This design was run with a modified .lib file in place of the original IHP SG13G2 PDK's. Gate delays, capacitances and power were changed (see the excerpt below), so these are not the results of the original IHP SG13G2. The PDK's .lef, .gds and wire RC files are unchanged.

[src/rtl/hazard_controller_pkg.sv]
// Shared RV32I opcode constants used by the hazard controller and its class decoder.
package hazard_controller_pkg;

   localparam logic [6:0] OPC_ARI_RTYPE = 7'b0110011;
   localparam logic [6:0] OPC_ARI_ITYPE = 7'b0010011;
   localparam logic [6:0] OPC_LOAD      = 7'b0000011;
   localparam logic [6:0] OPC_STORE     = 7'b0100011;
   localparam logic [6:0] OPC_BRANCH    = 7'b1100011;
   localparam logic [6:0] OPC_LUI       = 7'b0110111;
   localparam logic [6:0] OPC_AUIPC     = 7'b0010111;
   localparam logic [6:0] OPC_JAL       = 7'b1101111;
   localparam logic [6:0] OPC_JALR      = 7'b1100111;

endpackage

[src/rtl/hazard_controller_opcode_class_decode.sv]
// Opcode class decode: which register fields an instruction reads or writes.
// Unknown opcodes belong to no class.
module opcode_class_decode
   import hazard_controller_pkg::*;
(
   input  logic [6:0] opcode_i,
   output logic       writes_rd_o,
   output logic       uses_rs1_o,
   output logic       uses_rs2_o
);

   always_comb begin
      writes_rd_o = 1'b0;
      uses_rs1_o  = 1'b0;
      uses_rs2_o  = 1'b0;
      case (opcode_i)
         OPC_ARI_RTYPE: begin
            writes_rd_o = 1'b1;
            uses_rs1_o  = 1'b1;
            uses_rs2_o  = 1'b1;
         end
         OPC_ARI_ITYPE, OPC_LOAD, OPC_JALR: begin
            writes_rd_o = 1'b1;
            uses_rs1_o  = 1'b1;
         end
         OPC_STORE, OPC_BRANCH: begin
            uses_rs1_o  = 1'b1;
            uses_rs2_o  = 1'b1;
         end
         OPC_LUI, OPC_AUIPC, OPC_JAL: begin
            writes_rd_o = 1'b1;
         end
         default: ;
      endcase
   end

endmodule

[src/rtl/hazard_controller.sv]
// Forwarding, load-use stall and branch-flush control for the three-stage pipeline,
// with registered stall/flush event counters.
module hazard_controller
   import hazard_controller_pkg::*;
#(
   parameter int CNT_W = 32
) (
   input  logic             Clock,
   input  logic             Reset,
   input  logic [6:0]       OpcodeX,
   input  logic [6:0]       OpcodeW,
   input  logic [4:0]       rd,
   input  logic [4:0]       rs1,
   input  logic [4:0]       rs2,
   input  logic             isZero,
   output logic             CWE2,
   output logic             noop,
   output logic             ForwardA,
   output logic             ForwardB,
   output logic             PCDelay,
   output logic [CNT_W-1:0] StallCount,
   output logic [CNT_W-1:0] FlushCount
);

   logic w_writes_rd, w_uses_rs1, w_uses_rs2;
   logic x_writes_rd, x_uses_rs1, x_uses_rs2;
   logic match_a, match_b, load_use, taken;
   logic unused_class;
   logic [CNT_W-1:0] stall_cnt_q, stall_cnt_d;
   logic [CNT_W-1:0] flush_cnt_q, flush_cnt_d;

   opcode_class_decode u_dec_w (
      .opcode_i    (OpcodeW),
      .writes_rd_o (w_writes_rd),
      .uses_rs1_o  (w_uses_rs1),
      .uses_rs2_o  (w_uses_rs2)
   );

   opcode_class_decode u_dec_x (
      .opcode_i    (OpcodeX),
      .writes_rd_o (x_writes_rd),
      .uses_rs1_o  (x_uses_rs1),
      .uses_rs2_o  (x_uses_rs2)
   );

   // Only the producer's write class and the consumer's read classes matter here.
   assign unused_class = ^{w_uses_rs1, w_uses_rs2, x_writes_rd};

   assign match_a  = w_writes_rd & x_uses_rs1 & (rs1 == rd);
   assign match_b  = w_writes_rd & x_uses_rs2 & (rs2 == rd);
   assign load_use = (OpcodeW == OPC_LOAD) & (match_a | match_b);
   assign taken    = (OpcodeX == OPC_BRANCH) & ~isZero;

   // A load-use stall overrides everything, including a taken branch.
   always_comb begin
      ForwardA = match_a;
      ForwardB = match_b;
      noop     = taken;
      CWE2     = 1'b1;
      PCDelay  = 1'b0;
      if (load_use) begin
         ForwardA = 1'b0;
         ForwardB = 1'b0;
         noop     = 1'b1;
         CWE2     = 1'b0;
         PCDelay  = 1'b1;
      end
   end

   always_comb begin
      stall_cnt_d = stall_cnt_q;
      flush_cnt_d = flush_cnt_q;
      if (load_use) begin
         stall_cnt_d = stall_cnt_q + CNT_W'(1);
      end else if (taken) begin
         flush_cnt_d = flush_cnt_q + CNT_W'(1);
      end
   end

   always_ff @(posedge Clock) begin
      if (!Reset) begin
         stall_cnt_q <= '0;
         flush_cnt_q <= '0;
      end else begin
         stall_cnt_q <= stall_cnt_d;
         flush_cnt_q <= flush_cnt_d;
      end
   end

   assign StallCount = stall_cnt_q;
   assign FlushCount = flush_cnt_q;

endmodule

[config.mk]
export PLATFORM = ihp-sg13g2
export DESIGN_NAME = hazard_controller
export DESIGN_NICKNAME = d
export VERILOG_FILES = /design/src/rtl/hazard_controller_pkg.sv /design/src/rtl/hazard_controller_opcode_class_decode.sv /design/src/rtl/hazard_controller.sv
export SDC_FILE = /design/constraint.sdc
export NUM_CORES = 1
export LEC_CHECK = 0
export BUFFER_PORTS_ARGS = -buffer_cell sg13g2_buf_4
export CAP_MARGIN = 20
export CORE_ASPECT_RATIO = 0.6
export CORE_UTILIZATION = 25
export CTS_CLUSTER_SIZE = 7
export DETAILED_ROUTE_END_ITERATION = 12
export GPL_ROUTABILITY_DRIVEN = 1
export LIB_FILES = /design/modified/sg13g2_stdcell_typ_1p20V_25C.lib
export PLACE_DENSITY_LB_ADDON = 0.1
export RECOVER_POWER = 50
export SYNTH_ARGS = -nofsm -noshare
export SYNTH_HDL_FRONTEND = slang
export SYNTH_SLANG_ARGS = --single-unit
[constraint.sdc]
create_clock -name Clock -period 1.79 [get_ports Clock]
set_input_delay 0.2685 -clock Clock [delete_from_list [all_inputs] [get_ports Clock]]
set_output_delay 0.2685 -clock Clock [all_outputs]
set_load 0.01 [all_outputs]
[ihp-sg13g2_excerpts/config.mk]
# From ihp-sg13g2/config.mk (excerpt)
# A value set with ?= is a default, which the design's own settings replace.
export DONT_USE_CELLS += \
sg13g2_lgcp_1 \
sg13g2_sighold \
sg13g2_slgcp_1 \
sg13g2_dfrbp_2
export IO_PLACER_V ?= Metal2
export IO_PLACER_H ?= Metal3
export MIN_ROUTING_LAYER    ?= Metal2
export MAX_ROUTING_LAYER    ?= Metal5
[ihp-sg13g2_excerpts/tech.lef]
# From ihp-sg13g2/lef/sg13g2_tech.lef (excerpt)
LAYER Metal1
  TYPE ROUTING ;
  DIRECTION HORIZONTAL ;
  PITCH 0.42 ;
  WIDTH 0.16 ;
END Metal1
LAYER Metal2
  TYPE ROUTING ;
  DIRECTION VERTICAL ;
  PITCH 0.48 ;
  WIDTH 0.20 ;
END Metal2
LAYER Metal3
  TYPE ROUTING ;
  DIRECTION HORIZONTAL ;
  PITCH 0.42 ;
  WIDTH 0.20 ;
END Metal3
LAYER Metal4
  TYPE ROUTING ;
  DIRECTION VERTICAL ;
  PITCH 0.48 ;
  WIDTH 0.20 ;
END Metal4
LAYER Metal5
  TYPE ROUTING ;
  DIRECTION HORIZONTAL ;
  PITCH 0.42 ;
  WIDTH 0.20 ;
END Metal5
# From ihp-sg13g2/lef/sg13g2_stdcell.lef (excerpt)
SITE CoreSite
  CLASS CORE ;
  SIZE 0.48 BY 3.78 ;
END CoreSite
[ihp-sg13g2_excerpts/setRC.tcl]
# From ihp-sg13g2/setRC.tcl (excerpt)
# Resistance in kohm and capacitance in pF, per um of wire. Final timing uses extracted values instead.
set_layer_rc -layer Metal2 -resistance 2.53519E-03 -capacitance 1.69121E-04
set_layer_rc -layer Metal3 -resistance 1.54329E-03 -capacitance 1.82832E-04
set_layer_rc -layer Metal4 -resistance 6.31424E-04 -capacitance 1.66454E-04
set_layer_rc -layer Metal5 -resistance 6.84051E-04 -capacitance 8.57431E-05
set_wire_rc -signal -resistance 2.07259E-03 -capacitance 1.73072E-04
set_wire_rc -clock -resistance 2.48603E-03 -capacitance 1.44812E-04
[ihp-sg13g2_excerpts/modified/cells.lib]
/* Modified .lib (not the original IHP SG13G2 values) */
/* An excerpt, not the whole library; the values are the modified ones that the flow read. It holds,
   for a selection of cell families, the type with the most instances after synthesis of the first
   run. Some cells of the worst setup path after layout of the first run are included. Delay tables
   are given for some arcs of that path, cut to the rows and columns near its slews and loads. Where
   several tables fit an arc's edges, the slowest sets its delay; tables that set no delay on this
   path are left out. The other tables are samples, cut to their first index points. Everything else
   is left out. */
/* /design/modified/sg13g2_stdcell_typ_1p20V_25C.lib (modified) */
library (sg13g2_stdcell_typ_1p20V_25C) {
  delay_model : table_lookup;
  capacitive_load_unit (1,pf);
  leakage_power_unit : "1pW";
  time_unit : "1ns";
  voltage_unit : "1V";
  nom_voltage : 1.2;
  power_lut_template (POWER_7x7ds1) {
    variable_1 : input_transition_time;
    variable_2 : total_output_net_capacitance;
  }
  lu_table_template (TIMING_DELAY_7x7ds1) {
    variable_1 : input_net_transition;
    variable_2 : total_output_net_capacitance;
  }
  power_lut_template (passive_POWER_7x1ds1) {
    variable_1 : input_transition_time;
  }
  cell (sg13g2_a21oi_1) {
    area : 9.072;
    cell_leakage_power : 136.228;
    pin (Y) {
      direction : "output";
      function : "!((A1*A2)+B1)";
    }
    pin (A1) {
      direction : "input";
      capacitance : 0.00262211;
      rise_capacitance : 0.00259775;
      fall_capacitance : 0.00264647;
    }
    pin (A2) {
      direction : "input";
      capacitance : 0.00265306;
      rise_capacitance : 0.00269336;
      fall_capacitance : 0.00261275;
    }
    pin (B1) {
      direction : "input";
      capacitance : 0.00250411;
      rise_capacitance : 0.00256546;
      fall_capacitance : 0.00244278;
    }
  }
  cell (sg13g2_a22oi_1) {
    area : 10.8486;
    pin (Y) {
      direction : "output";
      function : "!((A1*A2)+(B1*B2))";
      timing () {
        related_pin : "A1";
        timing_sense : negative_unate;
        timing_type : combinational;
        when : "(A2 * B1)";
        cell_fall (TIMING_DELAY_7x7ds1) {
          index_1 ("0.0966, 0.174");
          index_2 ("0.001, 0.0234");
          values ( \
            "0.0509778, 0.121745", \
            "0.0646327, 0.14681" \
          );
        }
      }
    }
    pin (A1) {
      direction : "input";
      capacitance : 0.00270014;
      rise_capacitance : 0.0026801;
      fall_capacitance : 0.00272019;
    }
    pin (A2) {
      direction : "input";
      capacitance : 0.00269325;
      rise_capacitance : 0.00273794;
      fall_capacitance : 0.00264857;
    }
    pin (B1) {
      direction : "input";
      capacitance : 0.00264295;
      rise_capacitance : 0.00276229;
      fall_capacitance : 0.00252361;
    }
    pin (B2) {
      direction : "input";
      capacitance : 0.00262339;
      rise_capacitance : 0.00267855;
      fall_capacitance : 0.00256824;
    }
  }
  cell (sg13g2_and2_1) {
    area : 9.072;
    cell_leakage_power : 315.127;
    pin (X) {
      direction : "output";
      function : "(A*B)";
      timing () {
        related_pin : "A";
        timing_sense : positive_unate;
        timing_type : combinational;
        cell_rise (TIMING_DELAY_7x7ds1) {
          index_1 ("0.0186, 0.0966, 0.174");
          index_2 ("0.001, 0.0234");
          values ( \
            "0.0636456, 0.129679", \
            "0.0945477, 0.161515", \
            "0.114827, 0.182587" \
          );
        }
      }
    }
    pin (A) {
      direction : "input";
      capacitance : 0.00259341;
      rise_capacitance : 0.00259526;
      fall_capacitance : 0.00259155;
    }
    pin (B) {
      direction : "input";
      capacitance : 0.00258684;
      rise_capacitance : 0.00264129;
      fall_capacitance : 0.00253239;
    }
  }
  cell (sg13g2_buf_1) {
    area : 7.2576;
    cell_leakage_power : 266.967;
    pin (X) {
      direction : "output";
      function : "A";
    }
    pin (A) {
      direction : "input";
      capacitance : 0.00221812;
      rise_capacitance : 0.00224688;
      fall_capacitance : 0.00218937;
    }
  }
  cell (sg13g2_buf_4) {
    area : 14.5152;
    pin (X) {
      direction : "output";
      function : "A";
      timing () {
        related_pin : "A";
        timing_sense : positive_unate;
        timing_type : combinational;
        cell_rise (TIMING_DELAY_7x7ds1) {
          index_1 ("0.0186, 0.0966");
          index_2 ("0.001, 0.0936");
          values ( \
            "0.0864525, 0.178696", \
            "0.137326, 0.231012" \
          );
        }
      }
    }
    pin (A) {
      direction : "input";
      capacitance : 0.00362811;
      rise_capacitance : 0.00378202;
      fall_capacitance : 0.00347421;
    }
  }
  cell (sg13g2_dfrbpq_1) {
    area : 48.9888;
    cell_leakage_power : 852.562;
    pin (Q) {
      direction : "output";
      function : "IQ";
      timing () {
        related_pin : "CLK";
        timing_sense : non_unate;
        timing_type : rising_edge;
        cell_rise (TIMING_DELAY_7x7ds1) {
          index_1 ("0.0186, 0.0966, 0.174");
          index_2 ("0.001, 0.0234, 0.039");
          values ( \
            "0.168817, 0.23928, 0.286062", \
            "0.209394, 0.280478, 0.327385", \
            "0.237116, 0.30807, 0.354965" \
          );
        }
      }
    }
    pin (CLK) {
      direction : "input";
      capacitance : 0.00249271;
      rise_capacitance : 0.00267242;
      fall_capacitance : 0.00228306;
      internal_power () {
        rise_power (passive_POWER_7x1ds1) {
          index_1 ("0.0186, 0.0966");
          values ( \
            "0.00817463, 0.00788877" \
          );
        }
      }
    }
    pin (D) {
      direction : "input";
      capacitance : 0.00127766;
      rise_capacitance : 0.00126858;
      fall_capacitance : 0.00128675;
    }
    pin (RESET_B) {
      direction : "input";
      capacitance : 0.00457799;
      rise_capacitance : 0.00458693;
      fall_capacitance : 0.00457054;
    }
    ff (IQ,IQN) {
      clear : "RESET_B'";
      clocked_on : "CLK";
      next_state : "D";
    }
  }
  cell (sg13g2_inv_1) {
    area : 5.4432;
    cell_leakage_power : 134.197;
    pin (Y) {
      direction : "output";
      function : "!(A)";
      timing () {
        related_pin : "A";
        timing_sense : negative_unate;
        timing_type : combinational;
        cell_fall (TIMING_DELAY_7x7ds1) {
          index_1 ("0.0186, 0.0966, 0.174");
          index_2 ("0.001, 0.0234, 0.039");
          values ( \
            "0.0178954, 0.0649334, 0.0959472", \
            "0.0357158, 0.106065, 0.139934", \
            "0.0453661, 0.136706, 0.176555" \
          );
        }
      }
    }
    pin (A) {
      direction : "input";
      capacitance : 0.00192119;
      rise_capacitance : 0.00195586;
      fall_capacitance : 0.00188653;
    }
  }
  cell (sg13g2_mux2_1) {
    area : 18.144;
    cell_leakage_power : 396.606;
    pin (X) {
      direction : "output";
      function : "(!S*A0)+(S*A1)";
      timing () {
        related_pin : "A0";
        timing_sense : positive_unate;
        timing_type : combinational;
        cell_rise (TIMING_DELAY_7x7ds1) {
          index_1 ("0.0186, 0.0966, 0.174");
          index_2 ("0.001, 0.0234, 0.039");
          values ( \
            "0.0847611, 0.160528, 0.208152", \
            "0.122863, 0.198986, 0.246714", \
            "0.14879, 0.225872, 0.273753" \
          );
        }
      }
    }
    pin (A0) {
      direction : "input";
      capacitance : 0.00194638;
      rise_capacitance : 0.00197611;
      fall_capacitance : 0.00191666;
    }
    pin (A1) {
      direction : "input";
      capacitance : 0.00201923;
      rise_capacitance : 0.00204883;
      fall_capacitance : 0.00198962;
    }
    pin (S) {
      direction : "input";
      capacitance : 0.00353522;
      rise_capacitance : 0.00356761;
      fall_capacitance : 0.00350282;
    }
  }
  cell (sg13g2_nand2_1) {
    area : 7.2576;
    cell_leakage_power : 196.614;
    pin (Y) {
      direction : "output";
      function : "!(A*B)";
      timing () {
        related_pin : "A";
        timing_sense : negative_unate;
        timing_type : combinational;
        cell_rise (TIMING_DELAY_7x7ds1) {
          index_1 ("0.0186, 0.0966");
          index_2 ("0.001, 0.0234");
          values ( \
            "0.0152211, 0.0581964", \
            "0.0292828, 0.0867737" \
          );
        }
      }
    }
    pin (A) {
      direction : "input";
      capacitance : 0.00259734;
      rise_capacitance : 0.00263488;
      fall_capacitance : 0.0025598;
    }
    pin (B) {
      direction : "input";
      capacitance : 0.00268031;
      rise_capacitance : 0.00278643;
      fall_capacitance : 0.00257418;
    }
  }
  cell (sg13g2_nor2_1) {
    area : 7.2576;
    cell_leakage_power : 108.63;
    pin (Y) {
      direction : "output";
      function : "!(A+B)";
      timing () {
        related_pin : "B";
        timing_sense : negative_unate;
        timing_type : combinational;
        cell_rise (TIMING_DELAY_7x7ds1) {
          index_1 ("0.0186, 0.0966");
          index_2 ("0.001, 0.0234, 0.039");
          values ( \
            "0.0333171, 0.157811, 0.242498", \
            "0.0548192, 0.190997, 0.275778" \
          );
        }
      }
      internal_power () {
        related_pin : "B";
        rise_power (POWER_7x7ds1) {
          index_1 ("0.0186, 0.0966, 0.174");
          index_2 ("0.001, 0.0234");
          values ( \
            "0.0015888, 0.00188597", \
            "0.00152947, 0.00170581", \
            "0.00163907, 0.00169008" \
          );
        }
      }
    }
    pin (A) {
      direction : "input";
      capacitance : 0.00310149;
      rise_capacitance : 0.00307242;
      fall_capacitance : 0.00313056;
    }
    pin (B) {
      direction : "input";
      capacitance : 0.00297744;
      rise_capacitance : 0.00305263;
      fall_capacitance : 0.00290225;
    }
  }
  cell (sg13g2_nor4_2) {
    area : 21.7728;
    pin (Y) {
      direction : "output";
      function : "!(A+B+C+D)";
      timing () {
        related_pin : "A";
        timing_sense : negative_unate;
        timing_type : combinational;
        cell_rise (TIMING_DELAY_7x7ds1) {
          index_1 ("0.0186, 0.0966");
          index_2 ("0.001, 0.0468, 0.078");
          values ( \
            "0.104532, 0.362947, 0.536264", \
            "0.12846, 0.387393, 0.561332" \
          );
        }
      }
    }
    pin (A) {
      direction : "input";
      capacitance : 0.00587406;
      rise_capacitance : 0.0058062;
      fall_capacitance : 0.00594191;
    }
    pin (B) {
      direction : "input";
      capacitance : 0.0058315;
      rise_capacitance : 0.00581381;
      fall_capacitance : 0.00584919;
    }
    pin (C) {
      direction : "input";
      capacitance : 0.0057855;
      rise_capacitance : 0.00581415;
      fall_capacitance : 0.00575685;
    }
    pin (D) {
      direction : "input";
      capacitance : 0.00564465;
      rise_capacitance : 0.00583305;
      fall_capacitance : 0.00545625;
    }
  }
  cell (sg13g2_o21ai_1) {
    area : 9.072;
    cell_leakage_power : 211.489;
    pin (Y) {
      direction : "output";
      function : "!((A1+A2)*B1)";
      timing () {
        related_pin : "A1";
        timing_sense : negative_unate;
        timing_type : combinational;
        cell_rise (TIMING_DELAY_7x7ds1) {
          index_1 ("0.0186, 0.0966, 0.174");
          index_2 ("0.001, 0.0234");
          values ( \
            "0.0574837, 0.192319", \
            "0.0819995, 0.220188", \
            "0.0979402, 0.244038" \
          );
        }
      }
    }
    pin (A1) {
      direction : "input";
      capacitance : 0.00310183;
      rise_capacitance : 0.00318705;
      fall_capacitance : 0.00301661;
    }
    pin (A2) {
      direction : "input";
      capacitance : 0.00307335;
      rise_capacitance : 0.00324534;
      fall_capacitance : 0.00290137;
    }
    pin (B1) {
      direction : "input";
      capacitance : 0.00295286;
      rise_capacitance : 0.00303565;
      fall_capacitance : 0.00287007;
    }
  }
  cell (sg13g2_or4_1) {
    area : 14.5152;
    cell_leakage_power : 210.985;
    pin (X) {
      direction : "output";
      function : "(A+B+C+D)";
      timing () {
        related_pin : "A";
        timing_sense : positive_unate;
        timing_type : combinational;
        cell_rise (TIMING_DELAY_7x7ds1) {
          index_1 ("0.0186, 0.0966, 0.174");
          index_2 ("0.001, 0.0234, 0.039");
          values ( \
            "0.062146, 0.126216, 0.166866", \
            "0.10178, 0.165709, 0.206373", \
            "0.129167, 0.194232, 0.234748" \
          );
        }
      }
    }
    pin (A) {
      direction : "input";
      capacitance : 0.00253609;
      rise_capacitance : 0.002549;
      fall_capacitance : 0.00252319;
    }
    pin (B) {
      direction : "input";
      capacitance : 0.00244721;
      rise_capacitance : 0.00248161;
      fall_capacitance : 0.00241282;
    }
    pin (C) {
      direction : "input";
      capacitance : 0.0024151;
      rise_capacitance : 0.00246506;
      fall_capacitance : 0.00236515;
    }
    pin (D) {
      direction : "input";
      capacitance : 0.00233464;
      rise_capacitance : 0.00243684;
      fall_capacitance : 0.00223245;
    }
  }
  cell (sg13g2_tiehi) {
    area : 7.2576;
    cell_leakage_power : 76.0666;
    pin (L_HI) {
      direction : "output";
      function : "1";
    }
  }
  cell (sg13g2_xnor2_1) {
    area : 14.5152;
    cell_leakage_power : 446.016;
    pin (Y) {
      direction : "output";
      function : "!(A^B)";
      internal_power () {
        related_pin : "B";
        rise_power (POWER_7x7ds1) {
          index_1 ("0.0186, 0.0966");
          index_2 ("0.001, 0.0234");
          values ( \
            "0.00994333, 0.009902", \
            "0.00952184, 0.0097189" \
          );
        }
      }
    }
    pin (A) {
      direction : "input";
      capacitance : 0.00382282;
      rise_capacitance : 0.00384539;
      fall_capacitance : 0.00380025;
    }
    pin (B) {
      direction : "input";
      capacitance : 0.00346005;
      rise_capacitance : 0.00347453;
      fall_capacitance : 0.00344557;
    }
  }
  cell (sg13g2_xor2_1) {
    area : 14.5152;
    pin (X) {
      direction : "output";
      function : "(A^B)";
      timing () {
        related_pin : "A";
        timing_sense : positive_unate;
        timing_type : combinational;
        when : "!B";
        cell_fall (TIMING_DELAY_7x7ds1) {
          index_1 ("0.0186, 0.0966, 0.174");
          index_2 ("0.001, 0.0234");
          values ( \
            "0.108695, 0.184996", \
            "0.144562, 0.22212", \
            "0.168669, 0.248376" \
          );
        }
      }
    }
    pin (A) {
      direction : "input";
      capacitance : 0.00390678;
      rise_capacitance : 0.00395328;
      fall_capacitance : 0.00386028;
    }
    pin (B) {
      direction : "input";
      capacitance : 0.00349221;
      rise_capacitance : 0.0035474;
      fall_capacitance : 0.00343703;
    }
  }
}
The following results are with the modified .lib, not the original.
# Cells and area after synthesis of the first run, for the excerpt's cell types
# synth_cells_by_type
cell,n,area_um2
dfrbpq_1,64,3135.3
nor2_1,55,399.2
nand2_1,37,268.5
xnor2_1,30,435.5
o21ai_1,27,244.9
inv_1,26,141.5
and2_1,19,172.4
buf_1,14,101.6
or4_1,13,188.7
a21oi_1,12,108.9
mux2_1,11,199.6
xor2_1,9,130.6
nor4_2,5,108.9
buf_4,4,58.1
a22oi_1,1,10.8
tiehi,1,7.3
types not in the excerpt (13),96,1016.1
all cells,424,6727.8

# Worst setup path after layout of the first run, arc by arc
# Loads are pin plus wire capacitance. Wire resistance can move a delay away from a plain table lookup.
# layout_launch
path_kind,input to output
input_arrival_ns,0.2685
# layout_path_arcs
cell,arc,edges,input_wire_delay_ns,input_transition_ns,fanout,output_load_pF,cell_delay_ns,t_out_ns
buf_4,A to X,fall to fall,0.0000,0.0001,2,0.0138,0.0761,0.3447
xor2_1,A to X,fall to fall,0.0001,0.0299,1,0.0071,0.1348,0.4796
nor4_2,A to Y,fall to rise,0.0001,0.0753,2,0.0103,0.1743,0.6540
a22oi_1,A1 to Y,rise to fall,0.0002,0.1383,3,0.0172,0.1136,0.7678
buf_4,A to X,fall to fall,0.0004,0.0904,8,0.0504,0.1596,0.9279
nor2_1,B to Y,fall to rise,0.0007,0.0651,3,0.0136,0.1200,1.0486
inv_1,A to Y,rise to fall,0.0001,0.1231,3,0.0130,0.0805,1.1292
nand2_1,A to Y,fall to rise,0.0002,0.0598,1,0.0133,0.0503,1.1797
buf_4,A to X,rise to rise,0.0003,0.0538,1,0.0142,0.1226,1.3026
# layout_path_end
arrival_ns,1.3027
required_ns,1.5215
path_slack_ns,0.2188

The following results are with the modified .lib, not the original.
==> impl_metrics.py, run 1 <==
metrics = {
    "timing": {
        "report.final.slew_viol_count": 0,
        "period_share_pct": 87.8,
        "rsz0062_at_grt": "no",
        "slew_headroom_pct": 86.1,
        "drv_fanout": 1,
        "tightest_slew_ns": 0.349,
        "hold_viol_final": 0,
        "period_needed_ns": 1.57,
        "max_freq_ghz": 0.636,
        "setup_violations": 0,
        "fin_ws_ns": 0.219,
        "setup_tns_ns": 0,
        "finClkSkew_ns": 0.00520,
    },
    "floorplan": {
        "ios": 101,
        "initial_core_util_pct": 25.5,
        "core_um2": 26300,
        "n_tap_cell": 0,
        "die_area_um2": 40000,
        "die_h_um": 162,
        "rows": 33,
        "die_w_um": 247,
    },
    "route": {
        "viasPerCell": 5.42,
        "drt-total-wl_um": 15100,
        "wl_metal3_um": 7030,
        "vias": 3310,
        "route.detailed.drc": 0,
        "wl_metal2_um": 8050,
        "final_antenna_net_count": 0,
        "dr_wl_metal4_um": 39,
        "drt_iter0_drc": 130,
        "wl_per_cell_um": 24.7,
        "dr.pass1.iters": 4,
    },
    "clocking": {
        "clkTransAtPathRegs_ns": 0.03,
        "clk_path_buf_depth": 2,
        "cts-hold-fix-buffers": 0,
        "htree_levels": 4,
        "clkLatencyLatePin_ns": 0.36,
        "cts_tree": "built",
        "clockRootBuffer": "buf_8",
        "cts_buffers": 17,
        "cts_setup_buffers": 0,
        "cts.sinks": 64,
        "post_cts_resized": 0,
    },
    "final_layout": {
        "ff_latch_area_um2": 3140,
        "multi_input_area_um2": 3210,
        "layout_common_cells": "64 x dfrbpq_1, 64 x tiehi, 55 x nor2_1",
        "fin_nets": 645,
        "stdcell_area_um2": 9270,
        "nFillCells": 1724,
        "drive_gt1_share_pct": 10.5,
        "n_antenna_cell": 0,
        "area_growth_pct": 37.8,
    },
    "power_and_ir_drop": {
        "power.density_nw_per_um2": 379,
        "total_leakage_power_uw": 1.54,
        "irDropWorstVdd_uv": 7940,
    },
    "placed_design": {
        "gp_congestion": 0.482,
        "hpwl_um": 12200,
        "pre_cts_slack_ns": 0.0862,
        "io_buffers": 100,
        "placed_area_um2": 8660,
    },
    "setup_path": {
        "critPathBufInv": 4,
        "crit_chain": "buf_4, xor2_1, nor4_2, a22oi_1, buf_4, nor2_1, inv_1, nand2_1, buf_4",
        "arrival_ns": 1.30,
        "worstSetupStartpoint": "rd[2]",
        "worstReg2RegStart": "StallCount[3]",
        "crit_top_cell": "buf_4",
        "crit_family": "buffers and inverters",
        "cp_slowest_cell": "nor4_2",
        "crit_path_start_kind": "input pin",
        "cp-end-kind": "primary output",
        "slowest_delay_ns": 0.17,
        "crit_fanout": 8,
        "crit_type": "input pin to primary output",
        "worstPathRequired_ns": 1.52,
    },
    "global_routing": {
        "grt_overflow": 0,
        "grt_max_degree": 17,
        "grt_usage_pct": 5.13,
        "grt_pass1_vias": 3466,
        "grt_pass1_wl_um": 23300,
        "antenna_found_initial": 0,
    },
    "synthesis": {
        "synth.yosys.seq_area_share_pct": 46.6,
        "synth_seq_cells": 64,
        "synthTopCellsByArea": "dfrbpq_1 47%, xnor2_1 6.5%, nor2_1 5.9%",
        "yosys.cell_types.count": 29,
        "syn_area_um2": 6730,
        "synth_top_cell_area_share_pct": 46.6,
        "avgSynthCellArea_um2": 15.9,
        "synth_cells": 424,
        "synth_area_leader_cell": "dfrbpq_1",
        "yosys_warnings": 1,
    },
    "min_path": {
        "hold_path.class": "input pin to flop",
        "min_from": "Reset",
    },
    "run_status": {
        "violations": "fanout limit",
        "status": "complete, but fails checks",
    },
    "flow_run": {
        "cap_viol_max_count": 0,
    },
}
routing by layer:
layer | track usage, % | vias up | part of all wire [%]
Metal5 | 0 | - | 0
Metal3 | 8.88 | 16 | 46
Metal2 | 12.0 | 1484 | 53
Metal1 | - | 1810 | -
Metal4 | 0 | 0 | 0.26
flip-flops by register name (all words and copies together), names as in the netlist:
| signal | flops |
|---|---|
| FlushCount | 32 |
| StallCount | 32 |
path summary, 6_finish.rpt:
path,endpoint,slack [ns],cells past startpoint
max,noop,0.22,9
min,FlushCount[24],0.11,3
max reg2reg,StallCount[22],0.24,6
min reg2reg,FlushCount[7],0.32,2
through the flow:
stage | hold slack (ns) | util [%] | std cells | power (µW)
floorplan | 0.307 | - | 487 | 1490
global placement | 0.304 | 32.9 | 594 | 1550
detailed placement | 0.317 | 32.9 | 594 | 1560
CTS | 0.0986 | 35.7 | 611 | 3570
global route | 0.107 | 35.2 | 611 | 3640
finish | 0.114 | 35.2 | 611 | 3520
synth_stat cells:
cell      number
nand4_1       16
xor2_1         9
and2_1        19
and4_1         4
nor3_1        18
a221oi_1       1
nand3b_1       2
buf_4          4
nor4_2         5
o21ai_1       27
buf_2          8
and3_1         3
nor2_1        55
mux2_1        11
buf_1         14
a21oi_1       12
tiehi          1
inv_1         26
or2_1          5
and3_2         1
nand3_1       10
xnor2_1       30
or4_1         13
dfrbpq_1      64
nor4_1        13
a22oi_1        1
nand2_1       37
or3_1         12
nand2b_1       3
logic make-up after synthesis:
group / Yosys count / share of synthesized area, %
AO/OA/AOI/OAI: 41 / 5.64
other: 1 / 0.108
XOR/XNOR: 39 / 8.41
AND/OR/NAND/NOR: 216 / 30.7
buffers and inverters: 52 / 5.56
flip-flops: 64 / 46.6
multiplexers: 11 / 2.97
cell type report:
cell class                      count  area share, %
Multi-Input combinational cell    307           34.6
Tie cell                           64           5.01
Timing Repair Buffer              133           16.9
Sequential cell                    64           33.8
Inverter                           26           1.53
Clock buffer                       17           8.08
power by group:
group / total [µW] / switching [µW] / internal [µW]
clock: 1980 / 510 / 1470
combinational: 109 / 55.6 / 53.6
sequential: 1430 / 0.0543 / 1430
total: 3520 / 565 / 2950
tightest hold or removal path: cells and delay by family:
family | cells | cell delay [ns]
buffers and inverters | 1 | 0.10
AOI/OAI and AO/OA | 1 | 0.04
and+or+nand+nor | 1 | 0.03
(Power assumes the default switching activity.)
==> inputs of run 2 (changes only) <==
- BUFFER_PORTS_ARGS: -buffer_cell sg13g2_buf_4 -> default
- DONT_BUFFER_PORTS: default -> 1
The following results are with the modified .lib, not the original.
==> run 2 against run 1 <==
The flow still finishes with violations (fanout limit). Setup slack lost 0.018 ns. Design area shrank 13%. Combinational power shrank 43%. First-iteration DRC count is the same. Routed wire length shrank 4.0%. Sequential share of layout area grew 5.2 points. Clock-buffer cell count is the same. Die area is the same. Non-clock buffer count shrank 88. Register-to-register slack lost 0.04 ns. Critical path type is now flop to flop. Flip-flop and latch count is the same. Total power shrank 1.0%.
==> impl_metrics.py, run 2 (synthesized netlist as in run 1, its figures left out) <==
metrics = {
    "run_status": {
        "status": "complete, but fails checks",
        "violations": "fanout limit",
    },
    "floorplan": {
        "core_um2": 26300,
        "initial_core_util_pct": 25.5,
        "die_h_um": 162,
        "ios": 101,
        "n_tap_cell": 0,
        "die_area_um2": 40000,
        "die_w_um": 247,
        "rows": 33,
    },
    "global_routing": {
        "antenna_found_initial": 0,
        "grt_overflow": 0,
        "metal2_usage_pct": 11.7,
        "use_metal3_pct": 8.56,
        "use_metal4_pct": 0,
        "grt_pass1_vias": 3097,
        "grt_usage_pct": 4.99,
        "grt_pass1_wl_um": 22200,
        "grt_max_degree": 19,
        "grt_busiest_layer": "Metal2",
    },
    "route": {
        "final_antenna_net_count": 0,
        "viasPerCell": 5.79,
        "route.detailed.drc": 0,
        "dr.pass1.iters": 6,
        "drt_iter0_drc": 130,
        "vias": 3027,
        "drt-total-wl_um": 14500,
        "wl_per_cell_um": 27.7,
    },
    "clocking": {
        "clk_path_buf_depth": 2,
        "clockRootBuffer": "buf_8",
        "post_cts_resized": 0,
        "cts_buffers": 17,
        "clkLatencyLatePin_ns": 0.36,
        "clkTransAtPathRegs_ns": 0.04,
        "htree_levels": 4,
        "cts_tree": "built",
        "cts.sinks": 64,
    },
    "power_and_ir_drop": {
        "clock_power_share_pct": 57.1,
        "netSwitchingPower_uw": 563,
        "combPwrFrac_pct": 1.8,
        "p_int_uw": 2920,
        "power_uw": 3480,
        "swShare_pct": 16.2,
        "irDropWorstVdd_uv": 3470,
        "power.density_nw_per_um2": 433,
        "p_seq_share_pct": 41.1,
        "total_leakage_power_uw": 1.59,
    },
    "timing": {
        "hold_viol_final": 0,
        "max_freq_ghz": 0.629,
        "slew_headroom_pct": 84.7,
        "period_needed_ns": 1.59,
        "setup_tns_ns": 0,
        "period_share_pct": 88.8,
        "tightest_slew_ns": 0.383,
        "finClkSkew_ns": 0.00493,
        "report.final.slew_viol_count": 0,
        "hold_slack_ns": 0.0234,
        "fin_ws_ns": 0.201,
        "setup_violations": 0,
        "drv_fanout": 1,
        "rsz0062_at_grt": "no",
    },
    "flow_run": {
        "cap_viol_max_count": 0,
    },
    "setup_path": {
        "crit_path_start_kind": "flop",
        "worstPathRequired_ns": 2.03,
        "crit_fanout": 8,
        "arrival_ns": 1.82,
        "crit_type": "flop to flop",
        "cp-end-kind": "flop",
    },
    "placed_design": {
        "io_buffers": 0,
        "pre_cts_slack_ns": 0.174,
        "gp_congestion": 0.482,
        "hpwl_um": 11400,
    },
    "final_layout": {
        "drive_gt1_share_pct": 5.54,
        "n_antenna_cell": 0,
        "layout_common_cells": "64 x dfrbpq_1, 64 x tiehi, 55 x nor2_1",
        "final_util_pct": 30.5,
        "area_growth_pct": 19.5,
        "fin_nets": 557,
    },
    "min_path": {
        "hold_path.class": "input pin to flop",
    },
}
[run 2: cell count changes in the layout (fill, tap and decap cells not counted), sizes merged]
cell         change
dlygate4sd2     -45
buf             -44
dlygate4sd3      +1
[run 2: metal layers]
metal | wire length, µm | part of all wire (%)
Metal4 | 65 | 0.45
Metal5 | 0 | 0
Metal2 | 7690 | 53
Metal3 | 6750 | 47
[run 2: final cells by class]
class | count | area, µm²
Clock buffer | 17 | 749
Fill cell | 1799 | 18300
Inverter | 26 | 142
Multi-Input combinational cell | 307 | 3190
Sequential cell | 64 | 3140
Tie cell | 64 | 464
Timing Repair Buffer | 45 | 361
[run 2: power groups by stage]
stage / logic [µW] / clock network [µW] / registers [µW]
6_report: 61.9 / 1990 / 1430
5_1_grt: 71.7 / 2110 / 1430
4_1_cts: 63.6 / 2040 / 1430
3_5_place_dp: 59.6 / 0 / 1450
3_3_place_gp: 59.6 / 0 / 1450
2_1_floorplan: 49.0 / 0 / 1450
[run 2: timing repair]
item                                   4_1_cts  5_1_grt
setup buffers                                0        0
hold buffers                                 1        0
endpoints found under the hold margin        7        0
[run 2: final timing paths]
kind / to / start / cells after the start / slack, ns
hold / removal: StallCount[27] / Reset / 3 / 0.02
setup reg to reg: FlushCount[31] / FlushCount[11] / 6 / 0.20
setup / recovery: FlushCount[31] / FlushCount[11] / 6 / 0.20
hold reg to reg: FlushCount[12] / FlushCount[12] / 2 / 0.35
[run 2: per-stage QoR]
| stage | area [µm²] | instances |
|---|---|---|
| global route | 8040 | 523 |
| finish | 8040 | 523 |
| floorplan | 7190 | 487 |
| global placement | 7300 | 505 |
| CTS | 8060 | 523 |
| detailed placement | 7300 | 505 |
[run 2: critical path, stage by stage (launching register included)]
cell	delay (ns)
dfrbpq_1	0.26
and4_1	0.25
nand4_1	0.17
nor4_1	0.18
o21ai_1	0.22
nor3_1	0.16
mux2_1	0.21
==> inputs of run 3 (changes only) <==
- CAP_MARGIN: 20 -> 15
- HOLD_SLACK_MARGIN: default -> 0.03
- clock period: 1.79 -> 1.74 ns (I/O delays scaled with it)
The following results are with the modified .lib, not the original.
==> run 3 against run 2 <==
The run still ends with fanout limit unresolved. Utilization increased by 0.31 points. Highest routed layer unchanged. Clock power increased by 3%. Non-clock buffer count increased by 9. Die area unchanged. Flip-flop and latch count unchanged. Worst hold slack improved by 0.022 ns. Global-route usage increased by 0.053 points. Critical path type is now input pin to primary output. Critical path depth increased by 1. Routed wire length increased by 2.2%. Total power increased by 2.9%.
==> impl_metrics.py, run 3 (synthesized netlist as in run 1, its figures left out) <==
metrics = {
    "run_status": {
        "status": "complete, but fails checks",
        "violations": "fanout limit",
    },
    "setup_path": {
        "crit_fanout": 7,
        "crit_path_start_kind": "input pin",
        "worstPathRequired_ns": 1.48,
        "cp-end-kind": "primary output",
        "r2r_slack_ns": 0.23,
        "arrival_ns": 1.25,
        "r2r_cells": 7,
        "crit_type": "input pin to primary output",
    },
    "power_and_ir_drop": {
        "p_seq_share_pct": 41.1,
        "power.density_nw_per_um2": 441,
        "p_int_uw": 3000,
        "total_leakage_power_uw": 1.59,
        "netSwitchingPower_uw": 579,
        "irDropWorstVdd_uv": 10200,
        "clock_power_share_pct": 57.1,
        "power_uw": 3580,
        "combPwrFrac_pct": 1.8,
        "swShare_pct": 16.2,
    },
    "placed_design": {
        "place_inst": 512,
        "hpwl_um": 11400,
        "gp_congestion": 0.483,
        "io_buffers": 0,
    },
    "timing": {
        "setup_tns_ns": 0,
        "period_share_pct": 86.8,
        "period_needed_ns": 1.51,
        "hold_viol_final": 0,
        "rsz0062_at_grt": "no",
        "report.final.slew_viol_count": 0,
        "finClkSkew_ns": 0.00433,
        "setup_violations": 0,
        "slew_headroom_pct": 85.8,
        "max_freq_ghz": 0.662,
        "tightest_slew_ns": 0.356,
        "drv_fanout": 1,
    },
    "route": {
        "vias": 3096,
        "wl_per_cell_um": 27.9,
        "dr_wl_metal4_um": 91,
        "top_layer": "Metal4",
        "wl_metal2_um": 7650,
        "wl_metal3_um": 7080,
        "final_antenna_net_count": 0,
        "route.detailed.drc": 0,
        "drt_iter0_drc": 113,
        "dr.pass1.iters": 4,
        "viasPerCell": 5.82,
        "drt-total-wl_um": 14800,
    },
    "floorplan": {
        "ios": 101,
        "die_h_um": 162,
        "die_area_um2": 40000,
        "die_w_um": 247,
        "rows": 33,
        "core_um2": 26300,
        "initial_core_util_pct": 25.5,
        "n_tap_cell": 0,
    },
    "clocking": {
        "cts_setup_buffers": 0,
        "cts_buffers": 17,
        "clockRootBuffer": "buf_8",
        "htree_levels": 4,
        "cts.sinks": 64,
        "post_cts_resized": 0,
        "clkTransAtPathRegs_ns": 0.03,
        "clkLatencyLatePin_ns": 0.36,
        "clk_path_buf_depth": 2,
        "cts_tree": "built",
    },
    "global_routing": {
        "grt_pass1_vias": 3248,
        "grt_max_degree": 17,
        "grt_usage_pct": 5.04,
        "grt_pass1_wl_um": 22400,
        "grt_overflow": 0,
        "antenna_found_initial": 0,
    },
    "min_path": {
        "hold_path.class": "input pin to flop",
        "whs_path_depth": 3,
    },
    "final_layout": {
        "layout_common_cells": "64 x dfrbpq_1, 64 x tiehi, 55 x nor2_1",
        "fin_nets": 566,
        "nFillCells": 1774,
        "area_growth_pct": 20.7,
        "drive_gt1_share_pct": 4.70,
        "stdcell_count": 532,
        "n_antenna_cell": 0,
    },
    "flow_run": {
        "cap_viol_max_count": 0,
    },
}
[run 3: routing by layer]
layer | vias up | global-route usage [%]
Metal1 | 1648 | -
Metal3 | 25 | 8.95
Metal5 | - | 0
Metal4 | 0 | 0
Metal2 | 1423 | 11.5
[run 3: critical path, cell delays in order]
cell	delay, ns
xor2_1	0.12
nor4_1	0.21
a22oi_1	0.19
buf_4	0.19
nor2_1	0.09
inv_1	0.07
buf_4	0.11
[run 3: path summary, 6_finish.rpt]
check,endpoint,from
worst max-delay path,CWE2,rd[2]
worst max register to register,FlushCount[20],FlushCount[11]
worst min register to register,FlushCount[13],FlushCount[13]
worst min-delay path,FlushCount[28],Reset
[run 3: cell type report]
cell class | count | area (µm²) | area share [%]
Timing Repair Buffer | 54 | 443 | 5.45
Sequential cell | 64 | 3140 | 38.6
Multi-Input combinational cell | 307 | 3190 | 39.3
Inverter | 26 | 142 | 1.74
Tie cell | 64 | 464 | 5.72
Clock buffer | 17 | 749 | 9.22
[run 3: power by group through the flow]
stage               sequential [µW]  combinational, µW  clock, µW
floorplan                      1490               50.4          0
CTS                            1470               66.7       2100
detailed placement             1490               60.2          0
global placement               1490               60.5          0
global route                   1470               76.7       2170
finish                         1470               66.2       2040
[run 3: metrics by stage]
stage / hold slack (ns) / util [%] / setup WS (ns) / cell area (µm²)
after floorplan: 0.307 / - / 0.354 / 7190
after global placement: 0.339 / 27.9 / 0.110 / 7360
after detailed placement: 0.346 / 27.9 / 0.0722 / 7360
after CTS: 0.0346 / 30.9 / 0.217 / 8140
after global routing: 0.0379 / 30.8 / 0.0648 / 8120
final: 0.0454 / 30.8 / 0.229 / 8120
[run 3: timing repair]
action,CTS,global route
endpoints found under the setup margin,0,0
hold buffers,2,0
hold endpoints to repair,9,0
